===== src/rtl/fetch_pkg.sv =====
// Shared types and constants for the LEGv8 instruction-fetch stage.
package fetch_pkg;

    typedef enum logic [1:0] {
        BOOT,
        REQ,
        HOLD
    } fetch_state_t;

    localparam int unsigned PC_INC       = 4;
    localparam logic [31:0] IF_ID_BUBBLE = 32'h0;

endpackage


===== src/rtl/fetch_stage_adder.sv =====
// Plain modulo-2^W adder, used for PC+4 and for the branch target.
module fetch_stage_adder #(
    parameter int unsigned W = 64
) (
    input  logic [W-1:0] a,
    input  logic [W-1:0] b,
    output logic [W-1:0] y
);

    assign y = a + b;

endmodule


===== src/rtl/fetch_stage.sv =====
// LEGv8 fetch stage: PC register, imem req/ready handshake, branch redirect,
// and the IF/ID pipeline register with a one-entry skid buffer.
module fetch_stage
    import fetch_pkg::*;
#(
    parameter int unsigned  N        = 64,
    parameter logic [N-1:0] RESET_PC = {N{1'b0}}
) (
    input  logic         clk,
    input  logic         reset,
    input  logic [N-1:0] branch_off,
    input  logic [N-1:0] branch_base,
    input  logic         pcsrc,
    input  logic         stall,
    output logic         imem_req,
    output logic [N-1:0] imem_addr,
    input  logic         imem_ready,
    input  logic [31:0]  imem_rdata,
    output logic         if_id_valid,
    output logic [N-1:0] if_id_pc,
    output logic [31:0]  if_id_instr
);

    fetch_state_t state_q, state_d;
    logic [N-1:0] pc_q, pc_d, pc_next, target;
    logic         redir_pend_q, redir_pend_d;
    logic [N-1:0] redir_tgt_q, redir_tgt_d;
    logic [N-1:0] skid_pc_q, skid_pc_d;
    logic [31:0]  skid_instr_q, skid_instr_d;
    logic         if_id_valid_q, if_id_valid_d;
    logic [N-1:0] if_id_pc_q, if_id_pc_d;
    logic [31:0]  if_id_instr_q, if_id_instr_d;

    fetch_stage_adder #(.W(N)) u_pc_inc (
        .a (pc_q),
        .b (N'(PC_INC)),
        .y (pc_next)
    );

    fetch_stage_adder #(.W(N)) u_br_tgt (
        .a (branch_base),
        .b (branch_off),
        .y (target)
    );

    always_comb begin
        state_d       = state_q;
        pc_d          = pc_q;
        redir_pend_d  = redir_pend_q;
        redir_tgt_d   = redir_tgt_q;
        skid_pc_d     = skid_pc_q;
        skid_instr_d  = skid_instr_q;
        if_id_valid_d = if_id_valid_q;
        if_id_pc_d    = if_id_pc_q;
        if_id_instr_d = if_id_instr_q;
        imem_req      = 1'b0;

        unique case (state_q)
            BOOT: begin
                state_d = REQ;
                if (pcsrc) pc_d = target;
            end
            REQ: begin
                imem_req = 1'b1;
                if (imem_ready) begin
                    if (pcsrc || redir_pend_q) begin
                        // Wrong-path word: drop it; a live pcsrc beats the pending one.
                        pc_d         = pcsrc ? target : redir_tgt_q;
                        redir_pend_d = 1'b0;
                    end else if (!stall) begin
                        if_id_valid_d = 1'b1;
                        if_id_pc_d    = pc_q;
                        if_id_instr_d = imem_rdata;
                        pc_d          = pc_next;
                    end else begin
                        skid_pc_d    = pc_q;
                        skid_instr_d = imem_rdata;
                        pc_d         = pc_next;
                        state_d      = HOLD;
                    end
                end else if (pcsrc) begin
                    // Address must stay stable until the transfer; remember the redirect.
                    redir_pend_d = 1'b1;
                    redir_tgt_d  = target;
                end
            end
            HOLD: begin
                if (pcsrc) begin
                    pc_d    = target;
                    state_d = REQ;
                end else if (!stall) begin
                    if_id_valid_d = 1'b1;
                    if_id_pc_d    = skid_pc_q;
                    if_id_instr_d = skid_instr_q;
                    state_d       = REQ;
                end
            end
            default: state_d = BOOT;
        endcase

        if (pcsrc) if_id_valid_d = 1'b0;
    end

    always_ff @(posedge clk or negedge reset) begin
        if (!reset) begin
            state_q       <= BOOT;
            pc_q          <= RESET_PC;
            redir_pend_q  <= 1'b0;
            redir_tgt_q   <= '0;
            skid_pc_q     <= '0;
            skid_instr_q  <= '0;
            if_id_valid_q <= 1'b0;
            if_id_pc_q    <= '0;
            if_id_instr_q <= IF_ID_BUBBLE;
        end else begin
            state_q       <= state_d;
            pc_q          <= pc_d;
            redir_pend_q  <= redir_pend_d;
            redir_tgt_q   <= redir_tgt_d;
            skid_pc_q     <= skid_pc_d;
            skid_instr_q  <= skid_instr_d;
            if_id_valid_q <= if_id_valid_d;
            if_id_pc_q    <= if_id_pc_d;
            if_id_instr_q <= if_id_instr_d;
        end
    end

    assign imem_addr   = pc_q;
    assign if_id_valid = if_id_valid_q;
    assign if_id_pc    = if_id_pc_q;
    assign if_id_instr = if_id_instr_q;

endmodule


===== config.mk =====
export PLATFORM = ihp-sg13g2
export DESIGN_NAME = fetch_stage
export DESIGN_NICKNAME = d
export VERILOG_FILES = /design/src/rtl/fetch_pkg.sv /design/src/rtl/fetch_stage_adder.sv /design/src/rtl/fetch_stage.sv
export SDC_FILE = /design/constraint.sdc
export NUM_CORES = 1
export LEC_CHECK = 0
export ABC_CLOCK_PERIOD_IN_PS = 4200
export BUFFER_PORTS_ARGS = -buffer_cell sg13g2_buf_2
export CAP_MARGIN = 40
export CORE_ASPECT_RATIO = 1.75
export CORE_MARGIN = 25
export CORE_UTILIZATION = 47
export DETAILED_ROUTE_END_ITERATION = 10
export PLACE_DENSITY_LB_ADDON = 0.1
export RECOVER_POWER = 25
export SLEW_MARGIN = 20
export SYNTH_ARGS = -nofsm -noshare
export SYNTH_HDL_FRONTEND = slang
export SYNTH_SLANG_ARGS = --single-unit

===== constraint.sdc =====
create_clock -name clk -period 4.2 [get_ports clk]
set_input_delay 0.84 -clock clk [delete_from_list [all_inputs] [get_ports clk]]
set_output_delay 0.84 -clock clk [all_outputs]
set_load 0.01 [all_outputs]

# --- Yosys cells after proc, flatten, opt, wreduce, memory -nomap -nowiden ---
# Index checks and enable logic that the tools add are counted.
word_totals:
  reg_bits: 324
  latchBits: 0
  ram_bits: 0
  romBits: 0
  inputBits: 165
  out_inout_bits: 162
  wordCells: 72
  memories: 0
op_classes:
  add_sub_neg: 2
  mul: 0
  n_div: 0
  magnitude_cmp: 0
  eq_ne: 13
  shift: 0
  n_mux: 32
  bitwise: 2
  reduce_logical: 14
ops:
  columns: ["operator", "count"]
  rows:
  - ["64-bit two-way mux", 9]
  - ["64-bit case mux with 2 select lines", 2]
  - ["32-bit two-way mux", 5]
  - ["64-bit by 3-bit adder with 64-bit output (second input constant)", 1]
  - ["64-bit adder", 1]
  - ["32-bit case mux with 2 select lines", 1]
  - ["2-bit != test (second input constant)", 6]
  - ["2-bit two-way mux", 5]
  - ["3-bit != test (second input constant)", 3]
  - ["3-bit AND reduction", 3]
  - ["1-bit two-way mux", 8]
  - ["4-bit AND reduction", 2]
  - ["2-bit case mux with 3 select lines", 1]
  - ["6-bit AND reduction", 1]
  - ["2-bit nonzero test", 3]
  - ["2-bit by 1-bit != test with 1-bit output (second input constant)", 2]
  - ["3-bit nonzero test", 1]
  - ["2-bit by 1-bit equality test with 1-bit output (second input constant)", 1]
  - ["2-bit equality test (second input constant)", 1]
  - ["2-bit zero test", 1]
  - ["1-bit NOT", 2]
  - ["1-bit case mux with 2 select lines", 1]
  - ["2-bit AND reduction", 1]
  - ["2-bit OR reduction", 1]
  - ["1-bit logical OR", 1]

# --- Longest topological paths before layout ---
# Gate-level depths: netlist of run 1.
depth:
  ltp_word: 5
  depth_mapped: 19
  depth_no_buf: 12

# --- Hierarchy ---
# From an unflattened synthesis of run 1, not the netlist that was laid out.
hier_totals:
  cells_unflattened: 2781
  hier_area_um2: 43651.1
modules_own_cells:
  columns: ["module", "n_inst", "cells_each", "area_per_inst_um2", "seq_area_each_um2"]
  rows:
  - ["fetch_stage", 1, 1255, 28133.4, 15872.4]
  - ["fetch_stage_adder at u_br_tgt", 1, 767, 7866.7, 0.0]
  - ["fetch_stage_adder at u_pc_inc", 1, 759, 7650.9, 0.0]

# --- Worst setup path after synthesis of run 1 ---
# Ideal clock, no wire load.
synth_timing:
  kind: "input to register"
  start: "input branch_off[18]"
  end: "register pc_q[53] (netlist: imem_addr[53])"
  setup_ns: 0.138
  arrival_time_ns: 2.644
  required_time_ns: 4.062
  setup_slack_ns: 1.418
  stages: 16
  n_path_buf: 4
  cell_sequence: "buf_4 xnor2_1 nor4_2 and3_1 and2_1 a221oi_1 buf_8 or4_1 buf_2 and3_1 buf_2 a21o_1 nor4_2 a21oi_1 xor2_1 a221oi_1"
synth_between:
  elab_chain_len: 5
  word_cells_on_any_way: 6
  cone_classes: "add/sub: 1; mux: 5"
synth_rtl:
  columns: ["element", "line", "rtl"]
  rows:
  - ["start: declaration", "fetch_stage.sv:11", "input logic [N-1:0] branch_off,"]
  - ["64-bit adder (*)", "fetch_stage_adder.sv:10", "assign y = a + b;"]
  - ["64-bit two-way mux", "fetch_stage.sv:61, fetch_stage.sv:88", null]
  - ["64-bit two-way mux", "fetch_stage.sv:66", "if (pcsrc || redir_pend_q) begin"]
  - ["64-bit two-way mux", "fetch_stage.sv:65", "if (imem_ready) begin"]
  - ["64-bit case mux with 2 select lines (*)", "fetch_stage.sv:58", "unique case (state_q)"]
  - ["end signal: assignment", "fetch_stage.sv:117", "pc_q <= pc_d;"]
  - ["end: declaration", "fetch_stage.sv:25", "logic [N-1:0] pc_q, pc_d, pc_next, target;"]
# Every way passes the cells marked *; elsewhere a longest branch is shown, timed or not. The select of a mux whose other input is x is not followed.
# A chain may end at the register's enable or synchronous reset.

# --- Final worst setup path of run 1 ---
layout_timing:
  start: "input branch_off[2]"
  end: "register pc_q[48] (netlist: imem_addr[48])"
# The elaborated chain is that of the path after synthesis.

==> flow_summary.toml, run 1 <==
[die]
start_util_pct = 47.5
fp-row-count = 97
die_h_um = 419
tap_cells = 0
die_w_um = 261
dieArea_mm2 = 0.109
io_pins = 327
coreArea_mm2 = 0.0771

[synthesis]
synthFlopType = "dfrbpq_1"
synth_comb_area_leader = "compound AO/OA/AOI/OAI gates"
synth_area_mm2 = 0.0366
yosys.area.top_type = "dfrbpq_1"
synthXorXnorAreaFrac_pct = 5.15
synth_mux_area_share_pct = 5.25
ys_warn_count = 1
ys_types = 35
synth_top_area_share_pct = 43.3
synth_simple_gate_area_share_pct = 18.3
synth_compound_area_share_pct = 19.2
yosys-top-cells-area = "dfrbpq_1, a21oi_1, o21ai_1"
synth_cells = 2454
syn-num-nets = 2619
yosys_register_bits = 324
ys_seq_area_share_pct = 43.3
synth_area_per_cell_um2 = 14.9

[clocking]
clk_pin_slew_ps = 20
cts_setup_buffers = 0
clockBufferDepth = 3
cts-root-buf = "buf_16"
post_cts_resized = 0
clk_latency_ps = 280
htreeDepth = 3
cts_tree = "done"
cts_sinks = 324
cts-hold-fix-buffers = 0
cts_made_buffers = 50

[drt]
drc = 0
routed_wl_um = 84500
wl_metal2_um = 40700
viasPerCell = 6.59
metal3WireLength_um = 40800
drt_iter0_markers = 1139
wl_metal4_um = 2940
wl_per_cell_um = 30.6
final_antenna_net_count = 0
dr.pass1.iters = 4
vias = 18200

[power_and_ir_drop]
vdd_drop_max_uv = 6290
p_comb_share_pct = 19.8
clockPowerShare_pct = 25.6
p_sw_w = 0.00277
sw_frac_of_total_pct = 24.3
power_leakage_nw = 2470
power_density_mw_per_mm2 = 279
p_int_w = 0.00864
seq_power_share_pct = 54.6

[sta]
setup_viol = 0
timing.fmax_mhz = 310
worst_clock_skew_ps = 5.64
fin_ws_ps = 975
drv_fanout = 0
fin_tns_setup_ps = 0
tightest_slew_ps = 556
fin_crit_sh_pct = 76.8
hold_viol = 0
rsz0062_at_grt = "no"
fin_crit_ps = 3230
maxSlewHeadroom_pct = 77.8
slew_viol_final = 0

[grt]
grt_pass1_vias = 18300
antenna_found_initial = 0
grt_pass1_wl_um = 128000
grtUsagemetal2_pct = 23.1
grt.overflow.total = 0
gr-usage-all-layers_pct = 9.93
grt_use_metal4_pct = 0.289
grt_max_degree = 9
metal3_usage_pct = 17.0
grt_busiest_layer = "Metal2"

[final_layout]
nets = 2917
design_area_mm2 = 0.0410
n_antenna_cell = 0
area_delta_synth_final_pct = 11.9
utilization_pct = 53.2
layout-drive-gt1-share_pct = 11.6
num-fill-cells = 4495
final_cell_mix = "a21oi_1, dfrbpq_1, buf_1, o21ai_1, buf_2"
layout_commonest_cell = "a21oi_1"

[placed_design]
dpl_worst_slack_ps = 691
io_buffers = 326
gp_congestion = 0.570
place_hpwl_um = 68900
placed_area_mm2 = 0.0385

[critical_path]
critPathKind = "in -> reg"
crit_required_ps = 4350
worstPathArrival_ps = 3380
worstPathMaxFanout = 8
start_kind = "primary input"
crit_path_end_kind = "register"

[hold_path]
min_path_type = "reg -> reg"

[run_status]
outcome = "complete, no violations"

[job]
cap_viol_max_count = 0
worst paths after layout:
kind / to / start / slack (ps) / depth (start not counted)
setup / recovery: imem_addr[48] / branch_off[2] / 970 / 15
setup reg to reg: imem_addr[63] / imem_addr[10] / 1480 / 12
hold / removal: skid_pc_q[11] / skid_pc_q[11] / 280 / 2
min in group asynchronous: redir_tgt_q[10] / reset / 980 / 1
max in group asynchronous: skid_pc_q[59] / reset / 2010 / 6
hold reg to reg: skid_pc_q[11] / skid_pc_q[11] / 280 / 2
final cells by class:
class                   instances  area, um2  share of cell area (%)
multi-input cells            1732      17600                    42.8
flip-flops and latches        324      15900                    38.7
repair buffers                556       4470                    10.9
clock buffers                  57       2590                    6.31
inverters                      88        479                    1.17
clock inverters                 1       10.9                  0.0266
power by group through the flow:
stage               Combinational [W]  Clock [W]  Sequential [W]
floorplan                     0.00141          0         0.00614
global placement              0.00232          0         0.00624
detailed placement            0.00234          0         0.00628
CTS                           0.00236    0.00295         0.00625
global route                  0.00254    0.00306         0.00635
finish                        0.00226    0.00292         0.00623
flip-flops by register name, indices dropped and copies added (netlist names):
name and cells:
skid_instr_q 32, if_id_valid 1, if_id_pc 64, state_q 2
redir_pend_q 1, redir_tgt_q 64, if_id_instr 32, skid_pc_q 64
imem_addr 64
through the flow:
stage          hold slack (ps)  total power (W)  std cells
2_1_floorplan              260          0.00755       2454
3_3_place_gp               271          0.00856       2700
3_5_place_dp               277          0.00861       2700
4_1_cts                    284           0.0116       2758
5_1_grt                    295           0.0119       2758
6_report                   283           0.0114       2758
cell usage after synthesis, types with 3 or more instances:
cell / n
and2_1: 117
o21ai_1: 252
mux2_1: 106
nor4_1: 10
or4_1: 5
nand3_1: 48
nor4_2: 5
nand2b_1: 26
and3_1: 18
xnor2_1: 88
a21oi_2: 3
inv_1: 88
dfrbpq_1: 324
nand4_1: 21
a221oi_1: 53
xor2_1: 42
nor3_1: 46
buf_4: 24
buf_1: 219
a22oi_1: 46
or3_1: 11
nor3_2: 7
or2_1: 17
a21o_1: 38
nor2_1: 225
nand2_1: 187
nor2b_1: 14
nand3b_1: 6
and4_1: 10
buf_2: 55
buf_8: 12
a21oi_1: 326
worst max-delay path, cell delays in order:
cell	delay, ps
buf_2	60
buf_1	140
nand2_1	60
a22oi_1	100
a221oi_1	250
nor2b_2	110
a221oi_1	380
buf_1	310
o21ai_1	230
a21o_1	220
a221oi_1	220
o21ai_1	120
xnor2_1	150
o21ai_1	120
a21oi_1	70
routing by layer:
metal | vias up | share of wire (%)
Metal1 | 9207 | -
Metal2 | 8532 | 48
Metal3 | 427 | 48
Metal4 | 2 | 3.5
Metal5 | - | 0.019
cells by family after synthesis:
kind of cell,Yosys count
buf+inv,398
mux,106
flops,324
xor+xnor,130
simple gates,778
compound gates,718
(Power assumes the default switching activity.)
==> run 2: changes to the inputs <==
ABC_AREA = 1   (was unset)
ABC_CLOCK_PERIOD_IN_PS = 3150   (was 4200)
clock period = 3.15 ns   (was 4.2 ns; I/O delays follow)
==> flow_summary.toml, run 2 <==
[die]
start_util_pct = 47.6
die_w_um = 255
io_pins = 327
fp-row-count = 94
tap_cells = 0
coreArea_mm2 = 0.0727
die_h_um = 409
dieArea_mm2 = 0.104

[sta]
fin_crit_sh_pct = 123
worst_clock_skew_ps = 9.53
timing.fmax_mhz = 259
tightest_slew_ps = 551
fin_tns_setup_ps = -12030
hold_viol = 0
fin_crit_ps = 3860
rsz0062_at_grt = "yes"
maxSlewHeadroom_pct = 78.0
drv_fanout = 0
slew_viol_final = 0
fin_ws_ps = -714
setup_viol = 32

[critical_path]
worstPathArrival_ps = 4020
slowest_delay_ps = 210
crit_path_end_kind = "register"
start_kind = "register"
worstReg2RegStart = "imem_addr[2]"
worstPathMaxFanout = 3
crit_slowest_cell = "nor4_2"
crit_path_frequent_cell = "nand3_1"
critPathKind = "reg -> reg"
crit_required_ps = 3310
reg2reg_depth = 34
r2r_end = "imem_addr[63]"
rrSetupSlack_ps = -710

[final_layout]
multi_input_area_mm2 = 0.0168
nets = 3480
area_delta_synth_final_pct = 25.2
fin_cells = 3321
utilization_pct = 59.5
final-seq-area_mm2 = 0.0159
final_cell_mix = "buf_1, nand2_1, o21ai_1, dfrbpq_1, nor2_1"
layout-drive-gt1-share_pct = 16.7
num-fill-cells = 4108
layout_commonest_cell = "buf_1"
n_antenna_cell = 0

[grt]
grt_pass1_vias = 19800
antenna_found_initial = 0
grt_max_degree = 9
grt_pass1_wl_um = 128000
grt.overflow.total = 0
gr-usage-all-layers_pct = 10.4

[drt]
viasPerCell = 5.81
wl_metal4_um = 2690
dr.pass1.iters = 5
drc = 0
metal3WireLength_um = 41000
routed_wl_um = 82700
drt_iter0_markers = 1022
wl_per_cell_um = 24.9
vias = 19300
final_antenna_net_count = 0
wl_metal2_um = 39000

[clocking]
clk_pin_slew_ps = 30
cts-hold-fix-buffers = 0
clockBufferDepth = 3
cts-root-buf = "buf_16"
clk_latency_ps = 280
cts_tree = "done"
htreeDepth = 3
cts_sinks = 324
cts_made_buffers = 50

[placed_design]
dpl_worst_slack_ps = -492
place_inst = 3182
gp_congestion = 0.567
place_hpwl_um = 67000
io_buffers = 326

[synthesis]
yosys_register_bits = 324
ys_types = 33
syn-num-nets = 2768
ys_seq_area_share_pct = 45.9
synth_area_mm2 = 0.0345
synth_area_per_cell_um2 = 13.3
ys_warn_count = 1
yosys-top-cells-area = "dfrbpq_1, nand2_1, o21ai_1"
ys_top_cells_by_count = "nand2_1, o21ai_1, nor2_1, dfrbpq_1, a21oi_1"
yosysMostFrequentCell = "nand2_1"
synthFlopType = "dfrbpq_1"
synth_cells = 2603
yosys.area.top_type = "dfrbpq_1"
synth_top_area_share_pct = 45.9

[job]
cap_viol_max_count = 0

[hold_path]
min_delay_path_depth = 2
worstHoldStart = "if_id_instr[7]"
worstHoldEndpoint = "if_id_instr[7]"
min_path_type = "reg -> reg"

[power_and_ir_drop]
power_density_mw_per_mm2 = 418
power_leakage_nw = 2080
vdd_drop_max_uv = 8580

[run_status]
violations = "negative setup slack"
outcome = "complete, but fails checks"
==> run 2: cell types whose count changed after synthesis, sizes merged, moves of 104 or more <==
cell	change
buf	-148
nor2	+109
mux2	-106
o21ai	+104
inv	+136
nand2	+387
==> run 2: worst max-delay path by stage <==
stage | startpoint | endpoint | slack, ps | cells past startpoint
after detailed placement | imem_addr[2] | imem_addr[58] | -490 | 31
after global placement | imem_addr[2] | imem_addr[58] | -460 | 31
after CTS | imem_addr[3] | imem_addr[62] | -380 | 30
after floorplan | imem_addr[2] | imem_addr[54] | -520 | 37
final | imem_addr[2] | imem_addr[63] | -710 | 34
after global routing | imem_addr[2] | imem_addr[61] | -990 | 31
==> run 2: layout make-up <==
class                           instances  area share (%)
Multi-Input combinational cell       1893            38.9
Clock buffer                           57            5.98
Sequential cell                       324            36.7
Inverter                              224            2.88
Timing Repair Buffer                  822            15.5
Clock inverter                          1          0.0252
==> run 2: logic make-up after synthesis <==
family / count (synthesis) / share of synthesized area (%)
xor+xnor: 72 / 3.03
compound gates: 639 / 17.1
simple gates: 1182 / 26.8
flops: 324 / 45.9
buf+inv: 386 / 7.15
==> run 2: through the flow <==
| stage | area, um2 | hold slack (ps) | total power (W) |
|---|---|---|---|
| 5_1_grt | 43200 | 298 | 0.0191 |
| 3_5_place_dp | 39500 | 280 | 0.0141 |
| 3_3_place_gp | 39500 | 270 | 0.0140 |
| 6_report | 43200 | 281 | 0.0181 |
| 4_1_cts | 43200 | 288 | 0.0181 |
| 2_1_floorplan | 34800 | 258 | 0.0118 |
==> run 2: where the power goes <==
part           internal (W)  switching (W)  total [W]
combinational       0.00199        0.00322    0.00521
clock               0.00263        0.00127    0.00390
sequential          0.00821       0.000752    0.00896
==> run 2: layer usage <==
metal | track usage [%] | vias up | share of wire, %
Metal2 | 23.4 | 8700 | 47
Metal3 | 18.3 | 425 | 50
Metal1 | - | 10200 | -
Metal4 | 0.528 | 4 | 3.2
Metal5 | 0 | - | 0.0097
==> run 2: critical path: cells and delay by family (launching register included) <==
family / cells / cell delay [ps]
buf+inv: 5 / 460
flops: 1 / 190
simple gates: 29 / 3110
==> run 2: timing repair <==
action / 4_1_cts / 5_1_grt
endpoints found under the setup margin: 35 / 66
gates resized for setup: 26 / 95
setup buffers: 134 / 38
pin swaps: 42 / 70
==> run 3: changes to the inputs <==
BUFFER_PORTS_ARGS = -buffer_cell sg13g2_buf_4   (was -buffer_cell sg13g2_buf_2)
==> flow_summary.toml, run 3 (synthesis gave the netlist of run 2 again) <==
[clocking]
clk_latency_ps = 280
cts_made_buffers = 50
cts-hold-fix-buffers = 0
clockBufferDepth = 3
cts_sinks = 324
clk_pin_slew_ps = 30
cts-root-buf = "buf_16"
cts_tree = "done"
htreeDepth = 3

[drt]
wl_per_cell_um = 25.0
drc = 0
final_antenna_net_count = 0
vias = 19400
drt_iter0_markers = 1069
routed_wl_um = 84500
viasPerCell = 5.74
dr.pass1.iters = 4

[die]
dieArea_mm2 = 0.104
die_h_um = 409
start_util_pct = 47.6
coreArea_mm2 = 0.0727
fp-row-count = 94
die_w_um = 255
tap_cells = 0
io_pins = 327

[grt]
grt.overflow.total = 0
grt_pass1_wl_um = 131000
grt_max_degree = 9
antenna_found_initial = 0
grt_pass1_vias = 19800
gr-usage-all-layers_pct = 10.6

[critical_path]
worstReg2RegStart = "imem_addr[2]"
crit_required_ps = 3310
reg2reg_depth = 32
slowest_delay_ps = 180
worstPathMaxFanout = 3
crit_path_end_kind = "register"
start_kind = "register"
r2r_end = "imem_addr[61]"
critPathKind = "reg -> reg"
rrSetupSlack_ps = -600
worstPathArrival_ps = 3910
crit_slowest_cell = "dfrbpq_2"

[final_layout]
layout-drive-gt1-share_pct = 17.0
area_delta_synth_final_pct = 31.7
nets = 3545
final_cell_mix = "buf_1, nand2_1, o21ai_1, dfrbpq_1, buf_4"
n_antenna_cell = 0
num-fill-cells = 3994
layout_commonest_cell = "buf_1"
utilization_pct = 62.6

[run_status]
outcome = "complete, but fails checks"
violations = "negative setup slack"

[power_and_ir_drop]
vdd_drop_max_uv = 13500
power_density_mw_per_mm2 = 410
power_leakage_nw = 1980
power_w = 0.0187

[sta]
slew_viol_final = 0
fin_crit_sh_pct = 119
drv_fanout = 0
fin_crit_ps = 3750
maxSlewHeadroom_pct = 79.8
hold_viol = 0
setup_viol = 39
fin_ws_ps = -604
rsz0062_at_grt = "yes"
worst_clock_skew_ps = 7.00
timing.fmax_mhz = 266
tightest_slew_ps = 508

[placed_design]
place_hpwl_um = 67600
dpl_worst_slack_ps = -511
gp_congestion = 0.563
io_buffers = 326

[hold_path]
worstHoldEndpoint = "state_q[0]"
min_path_type = "reg -> reg"
min_delay_path_depth = 1
worstHoldStart = "state_q[0]"

[job]
cap_viol_max_count = 0
run 3: worst max-delay path by stage:
stage | slack [ps] | from | cells after the start | to
finish | -600 | imem_addr[2] | 32 | imem_addr[61]
detailed placement | -510 | imem_addr[2] | 30 | imem_addr[62]
CTS | -420 | imem_addr[2] | 35 | imem_addr[52]
floorplan | -520 | imem_addr[2] | 37 | imem_addr[54]
global route | -910 | imem_addr[2] | 38 | imem_addr[54]
global placement | -490 | imem_addr[2] | 30 | imem_addr[62]
run 3: final cells by class:
cell class | count | area (um2) | share of cell area (%)
clock buffer | 57 | 2590 | 5.68
multi-input combinational | 1893 | 16800 | 36.9
inverter | 224 | 1240 | 2.73
sequential | 324 | 15900 | 34.9
timing repair buffer | 887 | 9000 | 19.8
clock inverter | 1 | 10.9 | 0.0239
run 3: per-stage QoR:
stage	hold slack [ps]	cells	setup TNS (ps)	area (um2)
CTS	282	3408	-7590	45400
global placement	278	3184	-12220	41300
finish	281	3386	-10880	45500
global route	300	3386	-23040	45500
floorplan	258	2603	-5190	34800
detailed placement	275	3184	-14970	41300
run 3: power breakdown:
group	switching [W]	internal [W]	total (W)
combinational	0.00326	0.00251	0.00576
clock	0.00128	0.00263	0.00391
sequential	0.000788	0.00821	0.00900
run 3: worst max-delay path, delay by kind of cell (launching register included):
family / cells / cell delay, ps
and+or+nand+nor: 22 / 2550
buffers and inverters: 7 / 610
DFF: 1 / 180
AOI/OAI and AO/OA: 2 / 160
xor gates and xnor gates: 1 / 120
run 3: metal layers:
metal | global-route usage, % | vias up | wire length, um
Metal4 | 0.154 | 4 | 2050
Metal2 | 24.4 | 8821 | 41000
Metal3 | 18.4 | 350 | 41500
Metal5 | 0 | - | 32
Metal1 | - | 10300 | -
run 3: what timing repair did:
action                                  in CTS  in global routing
pin swaps                                   43                 61
resized for setup                           46                 69
endpoints found under the setup margin      33                 62
setup buffers                              169                 56
